This run uses the ASAP7 PDK with modified .lib files. The gates' delay, capacitance and power values were changed, so the results differ from those of the original ASAP7. The other PDK files (.lef, .gds, wire RC) are unchanged.

### config.mk
export PLATFORM = asap7
export DESIGN_NAME = bcd_scan_display_flat
export DESIGN_NICKNAME = d
export VERILOG_FILES = /design/src/rtl/bcd_scan_display_if.sv /design/src/rtl/bcd_scan_display.sv /design/src/flat_wrapper.sv
export SDC_FILE = /design/constraint.sdc
export NUM_CORES = 1
export LEC_CHECK = 0
export BUFFER_PORTS_ARGS = -buffer_cell BUFx2_ASAP7_75t_R
export CORE_MARGIN = 2.5
export CORE_UTILIZATION = 45
export CORNER = TC
export DETAILED_ROUTE_END_ITERATION = 10
export PLACE_DENSITY = 0.66
export SLEW_MARGIN = 0
export SYNTH_ARGS = -nofsm -noshare
export SYNTH_HDL_FRONTEND = slang
export SYNTH_SLANG_ARGS = --single-unit
export TC_NLDM_LIB_FILES = /design/modified/asap7sc7p5t_AO_RVT_TT_nldm_211120.lib /design/modified/asap7sc7p5t_INVBUF_RVT_TT_nldm_220122.lib /design/modified/asap7sc7p5t_OA_RVT_TT_nldm_211120.lib /design/modified/asap7sc7p5t_SIMPLE_RVT_TT_nldm_211120.lib /design/modified/asap7sc7p5t_SEQ_RVT_TT_nldm_220123.lib
### constraint.sdc
# times in ps, capacitances in fF
create_clock -name clk -period 530 [get_ports clk]
set_clock_uncertainty 10 [all_clocks]
set_input_delay 53 -clock clk [delete_from_list [all_inputs] [get_ports clk]]
set_output_delay 53 -clock clk [all_outputs]
set_load 2 [all_outputs]
### src/rtl/bcd_scan_display_if.sv
// Display bus between a BCD digit source and the scanned seven-segment driver.
interface bcd_scan_display_if #(
    parameter int NUM_DIGITS = 4
);
    logic [4*NUM_DIGITS-1:0] digits_in;
    logic                    blank_lz;
    logic [6:0]              seg;
    logic [NUM_DIGITS-1:0]   an;
    logic                    bcd_err;

    // Digit source side
    modport master (
        output digits_in,
        output blank_lz,
        input  seg,
        input  an,
        input  bcd_err
    );

    // Display driver side
    modport slave (
        input  digits_in,
        input  blank_lz,
        output seg,
        output an,
        output bcd_err
    );
endinterface

### src/rtl/bcd_scan_display.sv
// Time-multiplexed seven-segment driver for NUM_DIGITS packed BCD digits.
// The digit vector is snapshotted once per frame so counter ripples never tear
// a frame; optional leading-zero blanking; invalid codes show a dash.
module bcd_scan_display #(
    parameter int NUM_DIGITS = 4,
    parameter int SCAN_DIV   = 50000,
    parameter int ACTIVE_LOW = 1
) (
    input logic               clk,
    input logic               rst_n,
    bcd_scan_display_if.slave disp
);
    localparam int DIV_W = $clog2(SCAN_DIV);
    localparam int IDX_W = $clog2(NUM_DIGITS);
    localparam logic [DIV_W-1:0] DIV_LAST = DIV_W'(SCAN_DIV - 1);
    localparam logic [IDX_W-1:0] IDX_LAST = IDX_W'(NUM_DIGITS - 1);
    localparam bit INV = (ACTIVE_LOW != 0);
    localparam logic [6:0]            SEG_OFF = INV ? '1 : '0;
    localparam logic [NUM_DIGITS-1:0] AN_OFF  = INV ? '1 : '0;

    logic [DIV_W-1:0]        div_cnt_q, div_cnt_d;
    logic [IDX_W-1:0]        idx_q, idx_d;
    logic [4*NUM_DIGITS-1:0] shadow_q, shadow_d;
    logic [6:0]              seg_q, seg_d;
    logic [NUM_DIGITS-1:0]   an_q, an_d;
    logic                    bcd_err_q, bcd_err_d;

    logic                    tick;
    logic                    blank;
    logic [3:0]              cur_digit;
    logic [6:0]              seg_act;
    logic [NUM_DIGITS-1:0]   an_act;

    // Prescaler, scan index and once-per-frame snapshot of the digit vector
    always_comb begin
        tick      = (div_cnt_q == DIV_LAST);
        div_cnt_d = tick ? '0 : div_cnt_q + 1'b1;
        idx_d     = idx_q;
        shadow_d  = shadow_q;
        if (tick) begin
            if (idx_q == IDX_LAST) begin
                idx_d    = '0;
                shadow_d = disp.digits_in;
            end else begin
                idx_d = idx_q + 1'b1;
            end
        end
    end

    // Select current digit, decide blanking, decode and apply output polarity
    always_comb begin
        cur_digit = '0;
        an_act    = '0;
        // Blanked only if this digit and every more-significant digit is zero;
        // digit 0 is never blanked. Invalid codes are nonzero so never blank.
        blank     = disp.blank_lz && (idx_q != '0);
        for (int unsigned i = 0; i < NUM_DIGITS; i++) begin
            if (idx_q == IDX_W'(i)) begin
                cur_digit = shadow_q[4*i +: 4];
                an_act[i] = 1'b1;
            end
            if ((IDX_W'(i) >= idx_q) && (shadow_q[4*i +: 4] != 4'd0)) begin
                blank = 1'b0;
            end
        end

        // Active-sense segments, bit order g..a
        case (cur_digit)
            4'd0:    seg_act = 7'h3F;
            4'd1:    seg_act = 7'h06;
            4'd2:    seg_act = 7'h5B;
            4'd3:    seg_act = 7'h4F;
            4'd4:    seg_act = 7'h66;
            4'd5:    seg_act = 7'h6D;
            4'd6:    seg_act = 7'h7D;
            4'd7:    seg_act = 7'h07;
            4'd8:    seg_act = 7'h7F;
            4'd9:    seg_act = 7'h6F;
            default: seg_act = 7'h40;
        endcase
        bcd_err_d = (cur_digit > 4'd9);

        if (blank) begin
            seg_act = '0;
            an_act  = '0;
        end

        seg_d = INV ? ~seg_act : seg_act;
        an_d  = INV ? ~an_act  : an_act;
    end

    // State and registered outputs, async active-low reset
    always_ff @(posedge clk or negedge rst_n) begin
        if (!rst_n) begin
            div_cnt_q <= '0;
            idx_q     <= '0;
            shadow_q  <= '0;
            seg_q     <= SEG_OFF;
            an_q      <= AN_OFF;
            bcd_err_q <= 1'b0;
        end else begin
            div_cnt_q <= div_cnt_d;
            idx_q     <= idx_d;
            shadow_q  <= shadow_d;
            seg_q     <= seg_d;
            an_q      <= an_d;
            bcd_err_q <= bcd_err_d;
        end
    end

    assign disp.seg     = seg_q;
    assign disp.an      = an_q;
    assign disp.bcd_err = bcd_err_q;
endmodule
### src/flat_wrapper.sv
// flat-port wrapper written by rule: the top's interface ports become plain ports
module bcd_scan_display_flat 
#(
    parameter int NUM_DIGITS = 4,
    parameter int SCAN_DIV   = 50000,
    parameter int ACTIVE_LOW = 1
)
  (clk, rst_n, disp_digits_in, disp_blank_lz, disp_seg, disp_an, disp_bcd_err);
  bcd_scan_display_if #(.NUM_DIGITS(NUM_DIGITS)) disp_i ();
  input logic clk;
  input logic rst_n;
  input wire logic [$bits(disp_i.digits_in)-1:0] disp_digits_in;
  input wire logic [$bits(disp_i.blank_lz)-1:0] disp_blank_lz;
  output wire logic [$bits(disp_i.seg)-1:0] disp_seg;
  output wire logic [$bits(disp_i.an)-1:0] disp_an;
  output wire logic [$bits(disp_i.bcd_err)-1:0] disp_bcd_err;
  assign disp_i.digits_in = disp_digits_in;
  assign disp_i.blank_lz = disp_blank_lz;
  assign disp_seg = disp_i.seg;
  assign disp_an = disp_i.an;
  assign disp_bcd_err = disp_i.bcd_err;
  bcd_scan_display #(.NUM_DIGITS(NUM_DIGITS), .SCAN_DIV(SCAN_DIV), .ACTIVE_LOW(ACTIVE_LOW)) u_core (.clk(clk), .rst_n(rst_n), .disp(disp_i));
endmodule
### asap7_excerpts/config.mk
# Excerpt of asap7/config.mk
# A value set with ?= is a default, which the design's own settings replace.
export DONT_USE_CELLS          = *x1p*_ASAP7* *xp*_ASAP7*
export DONT_USE_CELLS          += SDF* ICG*
export IO_PLACER_H             ?= M4
export IO_PLACER_V             ?= M5
export PLACE_DENSITY ?= 0.60
export MIN_ROUTING_LAYER       ?= M2
export MIN_CLK_ROUTING_LAYER   ?= M4
export MAX_ROUTING_LAYER       ?= M7
### asap7_excerpts/tech.lef
# Excerpt of asap7/lef/asap7_tech_1x_201209.lef
LAYER M1
  TYPE ROUTING ;
  DIRECTION VERTICAL ;
  PITCH 0.036 ;
  WIDTH 0.018 ;
END M1
LAYER M2
  TYPE ROUTING ;
  DIRECTION HORIZONTAL ;
  WIDTH 0.018 ;
  PITCH 0.045 0.036 ;
END M2
LAYER M3
  TYPE ROUTING ;
  DIRECTION VERTICAL ;
  PITCH 0.036 ;
  WIDTH 0.018 ;
END M3
LAYER M4
  TYPE ROUTING ;
  DIRECTION HORIZONTAL ;
  PITCH 0.048 ;
  WIDTH 0.024 ;
END M4
LAYER M5
  TYPE ROUTING ;
  DIRECTION VERTICAL ;
  PITCH 0.048 ;
  WIDTH 0.024 ;
END M5
LAYER M6
  TYPE ROUTING ;
  DIRECTION HORIZONTAL ;
  PITCH 0.064 ;
  WIDTH 0.032 ;
END M6
LAYER M7
  TYPE ROUTING ;
  DIRECTION VERTICAL ;
  PITCH 0.064 ;
  WIDTH 0.032 ;
  TYPE ROUTING ;
  DIRECTION VERTICAL ;
END M7
# Excerpt of asap7/lef/asap7sc7p5t_28_R_1x_220121a.lef
SITE asap7sc7p5t
  CLASS CORE ;
  SIZE 0.054 BY 0.270 ;
END asap7sc7p5t
### asap7_excerpts/setRC.tcl
# Excerpt of asap7/setRC.tcl
# Resistance in kohm and capacitance in fF, per um of wire. Final timing uses extracted values instead.
set_layer_rc -layer M2 -resistance 4.62311E-02 -capacitance 1.84542E-01
set_layer_rc -layer M3 -resistance 3.63251E-02 -capacitance 1.53955E-01
set_layer_rc -layer M4 -resistance 2.03083E-02 -capacitance 1.89434E-01
set_layer_rc -layer M5 -resistance 1.93005E-02 -capacitance 1.71593E-01
set_layer_rc -layer M6 -resistance 1.18619E-02 -capacitance 1.76146E-01
set_layer_rc -layer M7 -resistance 1.25311E-02 -capacitance 1.47030E-01
set_wire_rc -signal -resistance 3.23151E-02 -capacitance 1.73323E-01
set_wire_rc -clock -resistance 5.13971E-02 -capacitance 1.44549E-01
### asap7_excerpts/modified/cells.lib
/* Modified .lib (not the original ASAP7 values) */
/* Excerpt of the modified library that the flow read. Cells: for some kinds of gate, the type with
   the most total area after synthesis of run 1. Some cells of the worst setup path after synthesis
   of run 1 are included. Some of that path's arcs have their delay table, with only the index
   points near the path's slews and loads. Of an arc's conditions, only those that set its delay on
   the path are kept. The other tables are samples, cut to their first index points. Units and
   nominal conditions, the same in each file, are given once. Everything else is left out. */
/* /design/modified/asap7sc7p5t_AO_RVT_TT_nldm_211120.lib (modified) */
library (asap7sc7p5t_AO_RVT_TT_nldm_211120) {
  delay_model : table_lookup;
  capacitive_load_unit (1,ff);
  leakage_power_unit : "1pW";
  time_unit : "1ps";
  voltage_unit : "1V";
  nom_voltage : 0.7;
  lu_table_template (delay_template_7x7_x1) {
    variable_1 : input_net_transition;
    variable_2 : total_output_net_capacitance;
  }
  cell (AO21x1_ASAP7_75t_R) {
    area : 0.08748;
    leakage_power () {
      value : 236.599;
    }
    pin (Y) {
      direction : output;
      function : "(A1 * A2) + (B)";
      timing () {
        related_pin : "A1";
        timing_sense : positive_unate;
        timing_type : combinational;
        cell_rise (delay_template_7x7_x1) {
          index_1 ("5, 10, 20");
          index_2 ("0.72, 1.44, 2.88");
          values ( \
            "18.8479, 22.5473, 29.2694", \
            "20.1003, 23.7979, 30.5138", \
            "22.4008, 26.1023, 32.8319" \
          );
        }
      }
    }
    pin (A1) {
      direction : input;
      capacitance : 0.828477;
    }
    pin (A2) {
      direction : input;
      capacitance : 0.84933;
    }
    pin (B) {
      direction : input;
      capacitance : 0.850398;
    }
  }
}
/* /design/modified/asap7sc7p5t_INVBUF_RVT_TT_nldm_220122.lib (modified) */
library (asap7sc7p5t_INVBUF_RVT_TT_nldm_211120) {
  lu_table_template (delay_template_7x7_x1) {
    variable_1 : input_net_transition;
    variable_2 : total_output_net_capacitance;
  }
  cell (BUFx12f_ASAP7_75t_R) {
    area : 0.26244;
    pin (Y) {
      direction : output;
      function : "A";
      timing () {
        related_pin : "A";
        timing_sense : positive_unate;
        timing_type : combinational;
        cell_fall (delay_template_7x7_x1) {
          index_1 ("40, 80");
          index_2 ("5.76, 11.52");
          values ( \
            "26.2094, 28.5237", \
            "33.9702, 36.4734" \
          );
        }
      }
    }
    pin (A) {
      direction : input;
      capacitance : 2.71774;
    }
  }
  cell (BUFx2_ASAP7_75t_R) {
    area : 0.0729;
    leakage_power () {
      value : 177.354;
    }
    pin (Y) {
      direction : output;
      function : "A";
    }
    pin (A) {
      direction : input;
      capacitance : 0.619764;
    }
  }
  cell (INVx1_ASAP7_75t_R) {
    area : 0.04374;
    leakage_power () {
      value : 112.038;
    }
    pin (Y) {
      direction : output;
      function : "!A";
      timing () {
        related_pin : "A";
        timing_sense : negative_unate;
        timing_type : combinational;
        cell_fall (delay_template_7x7_x1) {
          index_1 ("5, 10, 20, 40");
          index_2 ("0.72, 1.44");
          values ( \
            "6.90596, 9.65565", \
            "8.86997, 11.6835", \
            "11.622, 15.3804", \
            "15.2593, 20.496" \
          );
        }
      }
    }
    pin (A) {
      direction : input;
      capacitance : 0.8617;
    }
  }
}
/* /design/modified/asap7sc7p5t_OA_RVT_TT_nldm_211120.lib (modified) */
library (asap7sc7p5t_OA_RVT_TT_nldm_211120) {
  lu_table_template (delay_template_7x7_x1) {
    variable_1 : input_net_transition;
    variable_2 : total_output_net_capacitance;
  }
  power_lut_template (power_template_7x7_x1) {
    variable_1 : input_transition_time;
    variable_2 : total_output_net_capacitance;
  }
  cell (OA21x2_ASAP7_75t_R) {
    area : 0.10206;
    leakage_power () {
      value : 343.196;
    }
    pin (Y) {
      direction : output;
      function : "(A1 * B) + (A2 * B)";
      timing () {
        related_pin : "B";
        timing_sense : positive_unate;
        timing_type : combinational;
        when : "(A1 * !A2)";
        cell_rise (delay_template_7x7_x1) {
          index_1 ("20, 40");
          index_2 ("1.44, 2.88");
          values ( \
            "27.251, 31.2147", \
            "31.6388, 35.6507" \
          );
        }
      }
      internal_power () {
        related_pin : "B";
        when : "(!A1 * A2)";
        rise_power (power_template_7x7_x1) {
          index_1 ("5, 10, 20");
          index_2 ("1.44, 2.88");
          values ( \
            "0.133873, 0.140342", \
            "0.131019, 0.137293", \
            "0.127794, 0.130698" \
          );
        }
      }
    }
    pin (A1) {
      direction : input;
      capacitance : 0.837573;
    }
    pin (A2) {
      direction : input;
      capacitance : 0.883185;
    }
    pin (B) {
      direction : input;
      capacitance : 0.864708;
    }
  }
}
/* /design/modified/asap7sc7p5t_SIMPLE_RVT_TT_nldm_211120.lib (modified) */
library (asap7sc7p5t_SIMPLE_RVT_TT_nldm_211120) {
  lu_table_template (delay_template_7x7_x1) {
    variable_1 : input_net_transition;
    variable_2 : total_output_net_capacitance;
  }
  power_lut_template (power_template_7x7_x1) {
    variable_1 : input_transition_time;
    variable_2 : total_output_net_capacitance;
  }
  cell (AND2x2_ASAP7_75t_R) {
    area : 0.08748;
    leakage_power () {
      value : 284.593;
    }
    pin (Y) {
      direction : output;
      function : "(A * B)";
      timing () {
        related_pin : "A";
        timing_sense : positive_unate;
        timing_type : combinational;
        cell_rise (delay_template_7x7_x1) {
          index_1 ("5, 10, 20");
          index_2 ("1.44, 2.88");
          values ( \
            "24.1346, 28.585", \
            "25.639, 30.076", \
            "28.5062, 32.9356" \
          );
        }
      }
    }
    pin (A) {
      direction : input;
      capacitance : 0.613824;
    }
    pin (B) {
      direction : input;
      capacitance : 0.668429;
    }
  }
  cell (NAND2x1_ASAP7_75t_R) {
    area : 0.08748;
    leakage_power () {
      value : 260.934;
    }
    pin (Y) {
      direction : output;
      function : "(!A) + (!B)";
      timing () {
        related_pin : "B";
        timing_sense : negative_unate;
        timing_type : combinational;
        cell_rise (delay_template_7x7_x1) {
          index_1 ("10, 20, 40");
          index_2 ("0.72, 1.44");
          values ( \
            "9.6539, 12.5102", \
            "12.643, 15.9409", \
            "16.8871, 21.3867" \
          );
        }
      }
      internal_power () {
        related_pin : "B";
        rise_power (power_template_7x7_x1) {
          index_1 ("5, 10, 20");
          index_2 ("0.72, 1.44");
          values ( \
            "0.176444, 0.183463", \
            "0.169503, 0.175002", \
            "0.162636, 0.16682" \
          );
        }
      }
    }
    pin (A) {
      direction : input;
      capacitance : 1.0595;
    }
    pin (B) {
      direction : input;
      capacitance : 1.05965;
    }
  }
  cell (NOR2x1_ASAP7_75t_R) {
    area : 0.08748;
    leakage_power () {
      value : 230.596;
    }
    pin (Y) {
      direction : output;
      function : "(!A * !B)";
      timing () {
        related_pin : "B";
        timing_sense : negative_unate;
        timing_type : combinational;
        cell_rise (delay_template_7x7_x1) {
          index_1 ("10, 20");
          index_2 ("1.44, 2.88, 5.76");
          values ( \
            "10.3108, 14.8816, 23.9823", \
            "12.8184, 17.5146, 26.6463" \
          );
        }
      }
    }
    pin (A) {
      direction : input;
      capacitance : 1.13154;
    }
    pin (B) {
      direction : input;
      capacitance : 1.14941;
    }
  }
  cell (OR4x1_ASAP7_75t_R) {
    area : 0.10206;
    leakage_power () {
      value : 189.201;
    }
    pin (Y) {
      direction : output;
      function : "(A) + (B) + (C) + (D)";
    }
    pin (A) {
      direction : input;
      capacitance : 0.727333;
    }
    pin (B) {
      direction : input;
      capacitance : 0.673263;
    }
    pin (C) {
      direction : input;
      capacitance : 0.668288;
    }
    pin (D) {
      direction : input;
      capacitance : 0.692023;
    }
  }
  cell (OR5x1_ASAP7_75t_R) {
    area : 0.11664;
    pin (Y) {
      direction : output;
      function : "(A) + (B) + (C) + (D) + (E)";
      timing () {
        related_pin : "E";
        timing_sense : positive_unate;
        timing_type : combinational;
        cell_fall (delay_template_7x7_x1) {
          index_1 ("10, 20");
          index_2 ("0.72, 1.44");
          values ( \
            "36.7588, 40.3303", \
            "38.2477, 41.8233" \
          );
        }
      }
    }
    pin (A) {
      direction : input;
      capacitance : 0.630326;
    }
    pin (B) {
      direction : input;
      capacitance : 0.572994;
    }
    pin (C) {
      direction : input;
      capacitance : 0.570967;
    }
    pin (D) {
      direction : input;
      capacitance : 0.571736;
    }
    pin (E) {
      direction : input;
      capacitance : 0.617252;
    }
  }
  cell (TIEHIx1_ASAP7_75t_R) {
    area : 0.04374;
    leakage_power () {
      value : 1.23633;
    }
    pin (H) {
      direction : output;
      function : "1";
    }
  }
  cell (XOR2x2_ASAP7_75t_R) {
    area : 0.16038;
    leakage_power () {
      value : 315.869;
    }
    pin (Y) {
      direction : output;
      function : "(A * !B) + (!A * B)";
      timing () {
        related_pin : "A";
        timing_sense : positive_unate;
        timing_type : combinational;
        when : "!B";
        cell_rise (delay_template_7x7_x1) {
          index_1 ("5, 10");
          index_2 ("1.44, 2.88, 5.76");
          values ( \
            "20.8296, 24.3622, 30.4165", \
            "21.9204, 25.4506, 31.5048" \
          );
        }
      }
    }
    pin (A) {
      direction : input;
      capacitance : 0.920837;
    }
    pin (B) {
      direction : input;
      capacitance : 0.972031;
    }
  }
}
/* /design/modified/asap7sc7p5t_SEQ_RVT_TT_nldm_220123.lib (modified) */
library (asap7sc7p5t_SEQ_RVT_TT_nldm_220123) {
  lu_table_template (delay_template_7x7) {
    variable_1 : input_net_transition;
    variable_2 : total_output_net_capacitance;
  }
  power_lut_template (passive_power_template_7x1) {
    variable_1 : input_transition_time;
  }
  cell (DFFASRHQNx1_ASAP7_75t_R) {
    area : 0.37908;
    leakage_power () {
      value : 594.423;
    }
    pin (QN) {
      direction : output;
      function : "IQN";
      timing () {
        related_pin : "CLK";
        timing_sense : non_unate;
        timing_type : rising_edge;
        cell_fall (delay_template_7x7) {
          index_1 ("5, 10");
          index_2 ("2.88, 5.76, 11.52");
          values ( \
            "68.5604, 82.2582, 104.305", \
            "70.3243, 84.022, 106.074" \
          );
        }
      }
    }
    pin (CLK) {
      direction : input;
      capacitance : 0.606398;
      internal_power () {
        when : "(!D * !RESETN * !SETN * !QN)";
        rise_power (passive_power_template_7x1) {
          index_1 ("5, 10");
          values ( \
            "0.261674, 0.258826" \
          );
        }
      }
    }
    pin (D) {
      direction : input;
      capacitance : 0.735799;
    }
    pin (RESETN) {
      direction : input;
      capacitance : 0.969125;
    }
    pin (SETN) {
      direction : input;
      capacitance : 1.41408;
    }
    ff (IQN,IQNN) {
      clear : "!SETN";
      clocked_on : "CLK";
      next_state : "!D";
      preset : "!RESETN";
    }
  }
}
(results with the modified .lib)
======== Yosys cells after proc, flatten, opt, wreduce, memory -nomap -nowiden ========
Memory sizes are Yosys's and may differ from the RTL's.
Cells that the tools add are included.
word-level totals
  bits in registers ....................... 46
  ROM bits ................................ 112
  output and inout port bits .............. 12
  logic and storage cells ................. 46
  memories ................................ 1
memory list
  memory            words  width  rd ports  clocked after Yosys merged registers in  wr ports  line                    text
  (name not given)  16     7      1         0                                        0         bcd_scan_display.sv:68  case (cur_digit)
operators by class
  $add $sub $neg .......................... 2
  order comparisons ....................... 4
  eq/ne operators ......................... 4
  muxes and demuxes ....................... 16
  bitwise gates (word level) .............. 2
  reductions and logical operators ........ 11
operators with widths
  kind                                                                   count
  4-bit two-way mux                                                      5
  16-bit by 1-bit adder with 16-bit output, second input constant        1
  16-bit equality test, second input constant                            1
  16-bit two-way mux                                                     1
  4-bit nonzero test                                                     4
  1-bit two-way mux                                                      8
  7-bit two-way mux                                                      1
  7-bit NOT                                                              1
  2-bit equality test, second input constant                             2
  1-bit by 2-bit >= comparator with 1-bit output, first input constant   2
  4-bit > comparator, second input constant                              1
  1-bit logical AND                                                      4
  4-bit NOT                                                              1
  2-bit by 1-bit adder with 2-bit output, second input constant          1
  2-bit by 1-bit equality test with 1-bit output, second input constant  1
  2-bit >= comparator, first input constant                              1
  2-bit zero test                                                        1
  2-bit two-way mux                                                      1
  2-bit AND reduction                                                    1
  2-bit nonzero test                                                     1

======== Logic depth before layout (Yosys ltp) ========
Gate-level depths: netlist of run 1.
  word-level depth ........................ 8
  gate-level depth with buffers ........... 8
  mapped depth without buffers ............ 5

======== Worst setup path after synthesis of run 1 ========
OpenSTA, ideal clock, no wires.
  kind .................................... flip-flop to flip-flop
  start point ............................. register u_core.idx_q[0]
  end point ............................... register u_core.shadow_q[4]
  setup time .............................. 20.2 ps
  arrival time ............................ 281.8 ps
  path slack .............................. 218.0 ps
  cell stages (with the launch flop) ...... 9
  path buffers ............................ 3
  clock period less this slack ............ 312.0 ps
  cell sequence ........................... DFFASRHQNx1 > BUFx12f > NOR2x1 > INVx1 > OR5x1 > BUFx2 > BUFx2 > NAND2x1 > OA21x2
on the way
  longest elaborated chain between the ends .. 2
ends and longest elaborated chain
  item                                  line                     text
  start, declared                       bcd_scan_display.sv:22   logic [IDX_W-1:0] idx_q, idx_d;
  start signal, assigned                bcd_scan_display.sv:103  idx_q <= idx_d;
  2-bit equality test                   bcd_scan_display.sv:41   if (idx_q == IDX_LAST) begin
  2-bit AND reduction (no source line)  n/a
  end signal, assigned                  bcd_scan_display.sv:104  shadow_q <= shadow_d;
  end, declared                         bcd_scan_display.sv:23   logic [4*NUM_DIGITS-1:0] shadow_q, shadow_d;
Every way passes these cells.
A chain may end at the register's enable or synchronous reset.

======== Final worst setup path of run 1 ========
  start point ............................. register u_core.idx_q[0]
  end point ............................... register u_core.seg_q[3] (netlist: u_core.disp.seg[3])
on the way
  longest elaborated chain between the ends .. 8
  elaborated cells between the ends (all ways) .. 23
ends and longest elaborated chain
  item                                                                  line                                            text
  2-bit zero test, or another cell as far along                         bcd_scan_display.sv:58                          if (idx_q == IDX_W'(i)) begin
  4-bit two-way mux, or another cell as far along                       bcd_scan_display.sv:58
  4-bit two-way mux or 1-bit two-way mux (tied branches) (3 in series)  bcd_scan_display.sv:58, bcd_scan_display.sv:62
  memory 16 x 7 bit or 1-bit two-way mux (tied branches)                n/a
  7-bit two-way mux *                                                   bcd_scan_display.sv:83                          if (blank) begin
  7-bit NOT *                                                           bcd_scan_display.sv:88                          seg_d = INV ? ~seg_act : seg_act;
  net u_core.seg_d[3]                                                   bcd_scan_display.sv:24                          logic [6:0] seg_q, seg_d;
  end signal, assigned                                                  bcd_scan_display.sv:105                         seg_q <= seg_d;
  end, declared                                                         bcd_scan_display.sv:24
Mark *: on every way through the listed nets, which the timed path passes. The rest lies on a longest branch.

======== The excerpt's cells in the synthesized netlist of run 1 ========
instances and area
  library cell                   count  area of all instances (sq um)
  DFFASRHQNx1                    46     17.438
  NAND2x1                        31     2.712
  OA21x2                         18     1.837
  INVx1                          26     1.137
  XOR2x2                         7      1.123
  AND2x2                         9      0.787
  AO21x1                         9      0.787
  OR4x1                          7      0.714
  NOR2x1                         6      0.525
  BUFx2                          5      0.364
  BUFx12f                        1      0.262
  OR5x1                          2      0.233
  TIEHIx1                        1      0.044
  types not in the excerpt (17)  48     5.147
  all cells                      216    33.111

======== Cell delays on the worst setup path before layout of run 1 ========
OpenSTA, ideal clock, no wires.
start of the path
  kind .................................... flip-flop to flip-flop
  launch clock arrival .................... 0.0 ps
arcs
  library cell  pins       transitions   slew at the input (ps)  fanout  load (fF)  arc delay (ps)  output arrival (ps)
  DFFASRHQNx1   CLK -> QN  rise -> fall  0.0                     5       6.63       83.8            83.8
  BUFx12f       A -> Y     fall -> fall  63.0                    10      9.85       32.4            116.2
  NOR2x1        B -> Y     fall -> rise  12.5                    2       1.70       11.8            128.0
  INVx1         A -> Y     rise -> fall  16.2                    1       0.62       10.1            138.1
  OR5x1         E -> Y     fall -> fall  10.1                    1       0.62       36.3            174.3
  BUFx2         A -> Y     fall -> fall  12.2                    6       5.04       26.5            200.9
  BUFx2         A -> Y     fall -> fall  20.3                    10      10.60      38.3            239.2
  NAND2x1       B -> Y     fall -> rise  37.5                    1       0.86       17.2            256.4
  OA21x2        B -> Y     rise -> rise  20.3                    1       0.74       25.4            281.8
at the end point
  arrival time ............................ 281.8 ps
  required time ........................... 499.8 ps
  path slack .............................. 218.0 ps

(results with the modified .lib)
==> impl_metrics.csv, run 1 <==
group,metric,value,unit
status,status,"complete, no violations",
setup_path,crit_slowest_cell,"DFFASRHQNx1",
power_and_ir_drop,power_frac_seq,49.8,%
power_and_ir_drop,p_leak,62.8,nW
synthesis,yosys.area.top_type_share,52.7,%
detailed_routing,detailedRoute.firstIterationViolations,64,
floorplan,die_area,184,um^2
synthesis,synthCells,216,
synthesis,synth-main-ff-cell,"DFFASRHQNx1",
synthesis,synthXorXnorAreaFrac,4.36,%
setup_path,r2r_setup_slack,150,ps
synthesis,yosysTopAreaCell,"DFFASRHQNx1",
clock_tree,root_buffer,"BUFx2",
sta,hold_viol_final,0,
synthesis,synth_seq_area_share,52.7,%
clock_tree,clk_pin_slew,46,ps
sta,tns,0,ps
sta,max_slew_margin,52.0,%
clock_tree,cts_resized,0,
finish,syn2layout_area_growth,21.8,%
clock_tree,cts_buffers,5,
synthesis,synth_commonest_cells,"46 x DFFASRHQNx1, 31 x NAND2x1, 26 x INVx1",
global_routing,grt_pass1_vias,1851,
synthesis,yosys.area_share.simple,22.9,%
power_and_ir_drop,vdd_drop_max,0.994,mV
worst_hold_path,hold_path_class,"primary input to asynchronous set/reset pin",
setup_path,cp.required,573,ps
synthesis,ys_warn_count,1,
setup_path,cp_top_family,"flip-flops",
power_and_ir_drop,power_density,2900,mW/mm^2
floorplan,die_x,13.6,um
global_routing,grt_usage,3.66,%
finish,nFillCells,407,
setup_path,arrival,423,ps
sta,clock.fmax,2630,MHz
flow_run,maxCapViolations,0,
detailed_routing,via_count,2047,
detailed_routing,drt_wl_total,530,um
clock_tree,cts_setup_buffers,0,
clock_tree,clock_latency,57,ps
setup_path,critical_path.cell_chain,"BUFx3 -> NAND2x1 -> OA211x2 -> OR4x2 -> AO21x2 -> AO221x2",
placed_design,hpwl,408,um
setup_path,crit_start,"u_core.idx_q[0]",
sta,slew_violations,0,
setup_path,rr_endpoint,"u_core.disp.seg[3]",
detailed_routing,viasPerCell,5.49,
power_and_ir_drop,internal_power,0.0718,mW
floorplan,start_util,46.4,%
power_and_ir_drop,swShare,38.6,%
global_routing,globalRouteOverflowTotal,0,
setup_path,critPathCapture,"u_core.disp.seg[3]",
sta,setup_viol,0,
finish,layout-drive-gt1-share,37.6,%
sta,period_share,71.6,%
setup_path,crit_path_max_fanout,16,
clock_tree,cts_tree,"built",
finish,multi_input_area,13.6,um^2
power_and_ir_drop,p_clk_share,42.1,%
sta,hold_slack,4.56,ps
detailed_routing,ant_nets,0,
synthesis,synth_fa_ha_area_share,0,%
sta,tightest_slew,153,ps
detailed_routing,drc,0,
placed_design,routabilityCongestion,0.537,
setup_path,crit_cells,6,
synthesis,synth_area_per_cell,0.153,um^2
floorplan,std_cell_rows,31,
clock_tree,postCtsHoldBufs,11,
synthesis,synthTopCellsByArea,"DFFASRHQNx1 53%, NAND2x1 8.2%, OA21x2 5.5%",
setup_path,end_kind,"flop",
finish,utilization,56.5,%
finish,n_antenna_cell,0,
power_and_ir_drop,p_comb_share,8.1,%
global_routing,grt_pass1_wl,886,um
setup_path,setup.worst_path.class,"flop to flop",
clock_tree,htreeDepth,2,
finish,nNetsFinal,329,
setup_path,startpoint_type,"flop",
clock_tree,clock_path_buffers,2,
synthesis,synth_comb_area_leader,"simple AND/OR/NAND/NOR gates",
synthesis,synth-compound-area-share,13.7,%
placed_design,io_buffer_count,30,
setup_path,reg2reg_from,"u_core.idx_q[0]",
floorplan,fp.dieH,13.6,um
clock_tree,clock-sinks,46,
setup_path,max_stage_delay,132,ps
synthesis,synthDistinctLibCells,30,
power_and_ir_drop,switchingPower,0.0451,mW
synthesis,synthArstFlopShare,100,%
global_routing,grt_max_degree,34,
synthesis,synth_area,33.1,um^2
detailed_routing,wl_per_cell,1.42,um
synthesis,ys_ff_latch,46,
sta,period_needed,380,ps
setup_path,crit_buf_inv,1,
floorplan,num_io_pins,31,
finish,register_area,17.4,um^2
floorplan,core_area,71.4,um^2
setup_path,reg2reg_depth,6,
sta,grt_setup_unrepaired,"no",
synthesis,synth_most_common_cell,"DFFASRHQNx1",
detailed_routing,firstDrtPassIters,2,
[per-layer routing]
layer | global-route usage (%) | wire length (um)
M5 | 1.44 | 20
M7 | 0 | 0
M6 | 0 | 0
M3 | 6.05 | 232
M2 | 8.80 | 234
M4 | 1.83 | 44
[per-stage QoR]
step / instances / cell area, um^2 / worst slack (ps) / power (mW)
after detailed placement: 348 / 38.5 / 158 / 0.0685
after global placement: 348 / 38.5 / 160 / 0.0684
after global routing: 373 / 40.3 / 141 / 0.123
after floorplan: 261 / 35.1 / 218 / 0.0637
after CTS: 367 / 39.9 / 149 / 0.118
final: 373 / 40.3 / 150 / 0.117
[power groups by stage]
| stage | sequential, mW | clock [mW] | combinational [mW] |
|---|---|---|---|
| floorplan | 0.0607 | 0 | 0.00300 |
| global placement | 0.0607 | 0 | 0.00778 |
| detailed placement | 0.0607 | 0 | 0.00781 |
| CTS | 0.0583 | 0.0507 | 0.00889 |
| global route | 0.0582 | 0.0541 | 0.0102 |
| finish | 0.0583 | 0.0493 | 0.00950 |
[worst min path at each step]
stage / end / slack [ps] / cells after the start / start
detailed placement: u_core.div_cnt_q[0] / 57 / 0 / u_core.div_cnt_q[0]
global placement: u_core.div_cnt_q[0] / 56 / 0 / u_core.div_cnt_q[0]
CTS: u_core.shadow_q[8] / 0.09 / 2 / disp_digits_in[8]
global route: u_core.div_cnt_q[1] / 3 / 2 / rst_n
floorplan: u_core.disp.an[0] / 16 / 0 / rst_n
finish: u_core.div_cnt_q[1] / 5 / 2 / rst_n
[sequential cells by signal, indices dropped and copies added, names as in the netlist]
name and flops:
u_core.div_cnt_q 16, u_core.shadow_q 16, u_core.disp.seg 7, u_core.disp.an 4, u_core.idx_q 2, u_core.disp.bcd_err 1
[cells in the final DEF (no fill, tap or decap), types with 2 or more instances in the layout]
master	instances
INVx1	26
NOR2x1	6
BUFx2	53
AND2x2	9
TIEHIx1	46
OR2x4	2
XOR2x2	7
OR2x2	6
OR5x1	2
OR4x2	2
AND3x1	5
AO21x1	9
OA21x2	18
AND4x1	3
XNOR2x2	2
DFFASRHQNx1	46
OR4x1	7
NAND2x1	31
BUFx3	3
OR3x1	7
OAI21x1	3
OA211x2	10
[cell type report]
cell class,instances,share of cell area (%)
tie,46,4.99
multi-input combinational,134,33.6
inverter,27,3.00
sequential,46,43.2
clock buffer,7,1.37
tap,62,4.48
timing repair buffer,50,9.15
clock inverter,1,0.145
[worst reg2reg max path: cells and delay by family, from the launching register on]
| kind | cells | stage delay, ps |
|---|---|---|
| AND/OR/NAND/NOR | 2 | 56 |
| flip-flops | 1 | 132 |
| buffers and inverters | 1 | 51 |
| AO/OA/AOI/OAI | 3 | 129 |
[cells by family (layout without fill, tap and decap cells)]
group | Yosys count | after routing
and+or+nand+nor | 82 | 82
DFF | 46 | 46
AOI/OAI and AO/OA | 43 | 43
buffers and inverters | 35 | 85
xor gates and xnor gates | 9 | 9
other | 1 | 46
No activity file was read; power rests on OpenSTA's default activity.
==> inputs of run 2 (changes only) <==
- clock period: 530 -> 360 ps (I/O delays scaled with it)
(results with the modified .lib)
==> run 2 against run 1 <==
  * Cell count increased by 4.8%
  * Critical path depth decreased by 1
  * Clock power increased by 47%
  * Die area unchanged
  * Design area increased by 3.4%
  * Core utilization increased by 1.9 points
  * Hold slack got worse by 3.4 ps
  * Non-clock buffer count increased by 18
  * Register-to-register slack got worse by 130 ps
  * Worst setup slack got worse by 130 ps
  * Critical endpoint unchanged
  * Largest cell class unchanged
==> impl_metrics.csv, run 2 (synthesized netlist as in run 1, its figures left out) <==
group,metric,value,unit
status,status,"complete, no violations",
placed_design,io_buffer_count,30,
placed_design,routabilityCongestion,0.550,
finish,layout-drive-gt1-share,41.0,%
placed_design,place_area,38.5,um^2
floorplan,num_io_pins,31,
detailed_routing,firstDrtPassIters,3,
finish,nNetsFinal,347,
setup_path,startpoint_type,"flop",
clock_tree,clock-sinks,46,
setup_path,arrival,387,ps
clock_tree,clock_path_buffers,2,
setup_path,crit_path_max_fanout,9,
sta,max_slew_margin,63.3,%
setup_path,setup.worst_path.class,"flop to flop",
detailed_routing,drt_wl_total,538,um
detailed_routing,dr_wl_m4,48,um
detailed_routing,viasPerCell,5.49,
finish,stdcell_area,41.7,um^2
clock_tree,cts_buffers,5,
global_routing,grt_pass1_wl,912,um
floorplan,die_x,13.6,um
global_routing,globalRouteOverflowTotal,0,
global_routing,grt_max_degree,34,
power_and_ir_drop,power_density,4200,mW/mm^2
flow_run,maxCapViolations,0,
global_routing,m3_usage,6.40,%
clock_tree,clk_pin_slew,45,ps
detailed_routing,ant_nets,0,
finish,final_cell_mix,"71 x BUFx2, 46 x DFFASRHQNx1, 46 x TIEHIx1",
detailed_routing,m2Wirelength,238,um
global_routing,grt_usage,3.76,%
sta,tightest_slew,117,ps
power_and_ir_drop,vdd_drop_max,1.65,mV
global_routing,use_m4,1.76,%
placed_design,hpwl,404,um
sta,setup_viol,0,
floorplan,start_util,46.4,%
finish,n_antenna_cell,0,
clock_tree,cts_resized,0,
detailed_routing,wl_m3,228,um
floorplan,fp.dieH,13.6,um
detailed_routing,drc,0,
detailed_routing,wl_per_cell,1.38,um
global_routing,grt_pass1_vias,1987,
sta,hold_viol_final,0,
worst_hold_path,hold_path_class,"primary input to asynchronous set/reset pin",
sta,tns,0,ps
global_routing,top_usage_layer,"M2",
finish,register_area,17.4,um^2
global_routing,gr-usage-m2,8.82,%
clock_tree,htreeDepth,2,
floorplan,die_area,184,um^2
sta,period_share,95.4,%
floorplan,std_cell_rows,31,
finish,final_common_cell,"BUFx2",
sta,grt_setup_unrepaired,"no",
finish,multi_input_area,13.6,um^2
floorplan,core_area,71.4,um^2
power_and_ir_drop,p_leak,64.7,nW
detailed_routing,detailedRoute.firstIterationViolations,73,
sta,period_needed,343,ps
finish,nFillCells,417,
sta,clock.fmax,2910,MHz
setup_path,end_kind,"flop",
clock_tree,cts_tree,"built",
setup_path,cp.required,404,ps
detailed_routing,via_count,2145,
sta,slew_violations,0,
finish,syn2layout_area_growth,25.9,%
clock_tree,root_buffer,"BUFx2",
power_and_ir_drop,power,0.175,mW
clock_tree,clock_latency,58,ps
## run 2: area by class of cell
cell class | count | share of cell area [%]
Clock buffer | 7 | 1.33
Clock inverter | 1 | 0.140
Inverter | 27 | 2.90
Multi-Input combinational cell | 134 | 32.5
Sequential cell | 46 | 41.8
Tap cell | 62 | 4.34
Tie cell | 46 | 4.83
Timing Repair Buffer | 68 | 12.1
## run 2: repair_timing
action / in CTS / in global routing
hold endpoints to repair: 31 / 0
hold buffers: 35 / 0
setup buffers: 0 / 0
## run 2: routing by layer
metal  share of wire (%)  vias up
M5                   4.1        0
M7                     0        -
M1                     -      890
M6                     0        0
M4                   8.9       14
M3                    42       73
M2                    44     1168
## run 2: final timing paths
check	startpoint	to	slack, ps	cells after the start
hold reg to reg	u_core.div_cnt_q[0]	u_core.div_cnt_q[0]	57	0
min in group clk	disp_digits_in[15]	u_core.shadow_q[15]	14	4
setup / recovery	u_core.idx_q[1]	u_core.disp.seg[3]	17	5
setup reg to reg	u_core.idx_q[1]	u_core.disp.seg[3]	17	5
hold / removal	rst_n	u_core.disp.an[1]	1	3
max in group asynchronous	rst_n	u_core.shadow_q[9]	249	4
## run 2: report_power, final
group / total [mW] / switching [mW] / internal [mW]
Sequential: 0.0858 / 0 / 0.0858
Combinational: 0.0166 / 0.0110 / 0.00550
Clock: 0.0727 / 0.0565 / 0.0162
## run 2: stage by stage
step	std cells	hold WS [ps]	setup slack (ps)	util (%)
floorplan	261	-1.20	48.0	-
global placement	348	42.7	31.6	54.0
detailed placement	348	43.0	26.8	54.0
CTS	391	0.507	19.5	58.4
global route	391	0.000513	13.1	58.4
finish	391	1.13	16.7	58.4
## run 2: critical path: stages, from the launching register on
cell         delay [ps]
DFFASRHQNx1         108
INVx3                33
OA211x2              59
OR4x2                45
AO21x2               39
AO221x2              44
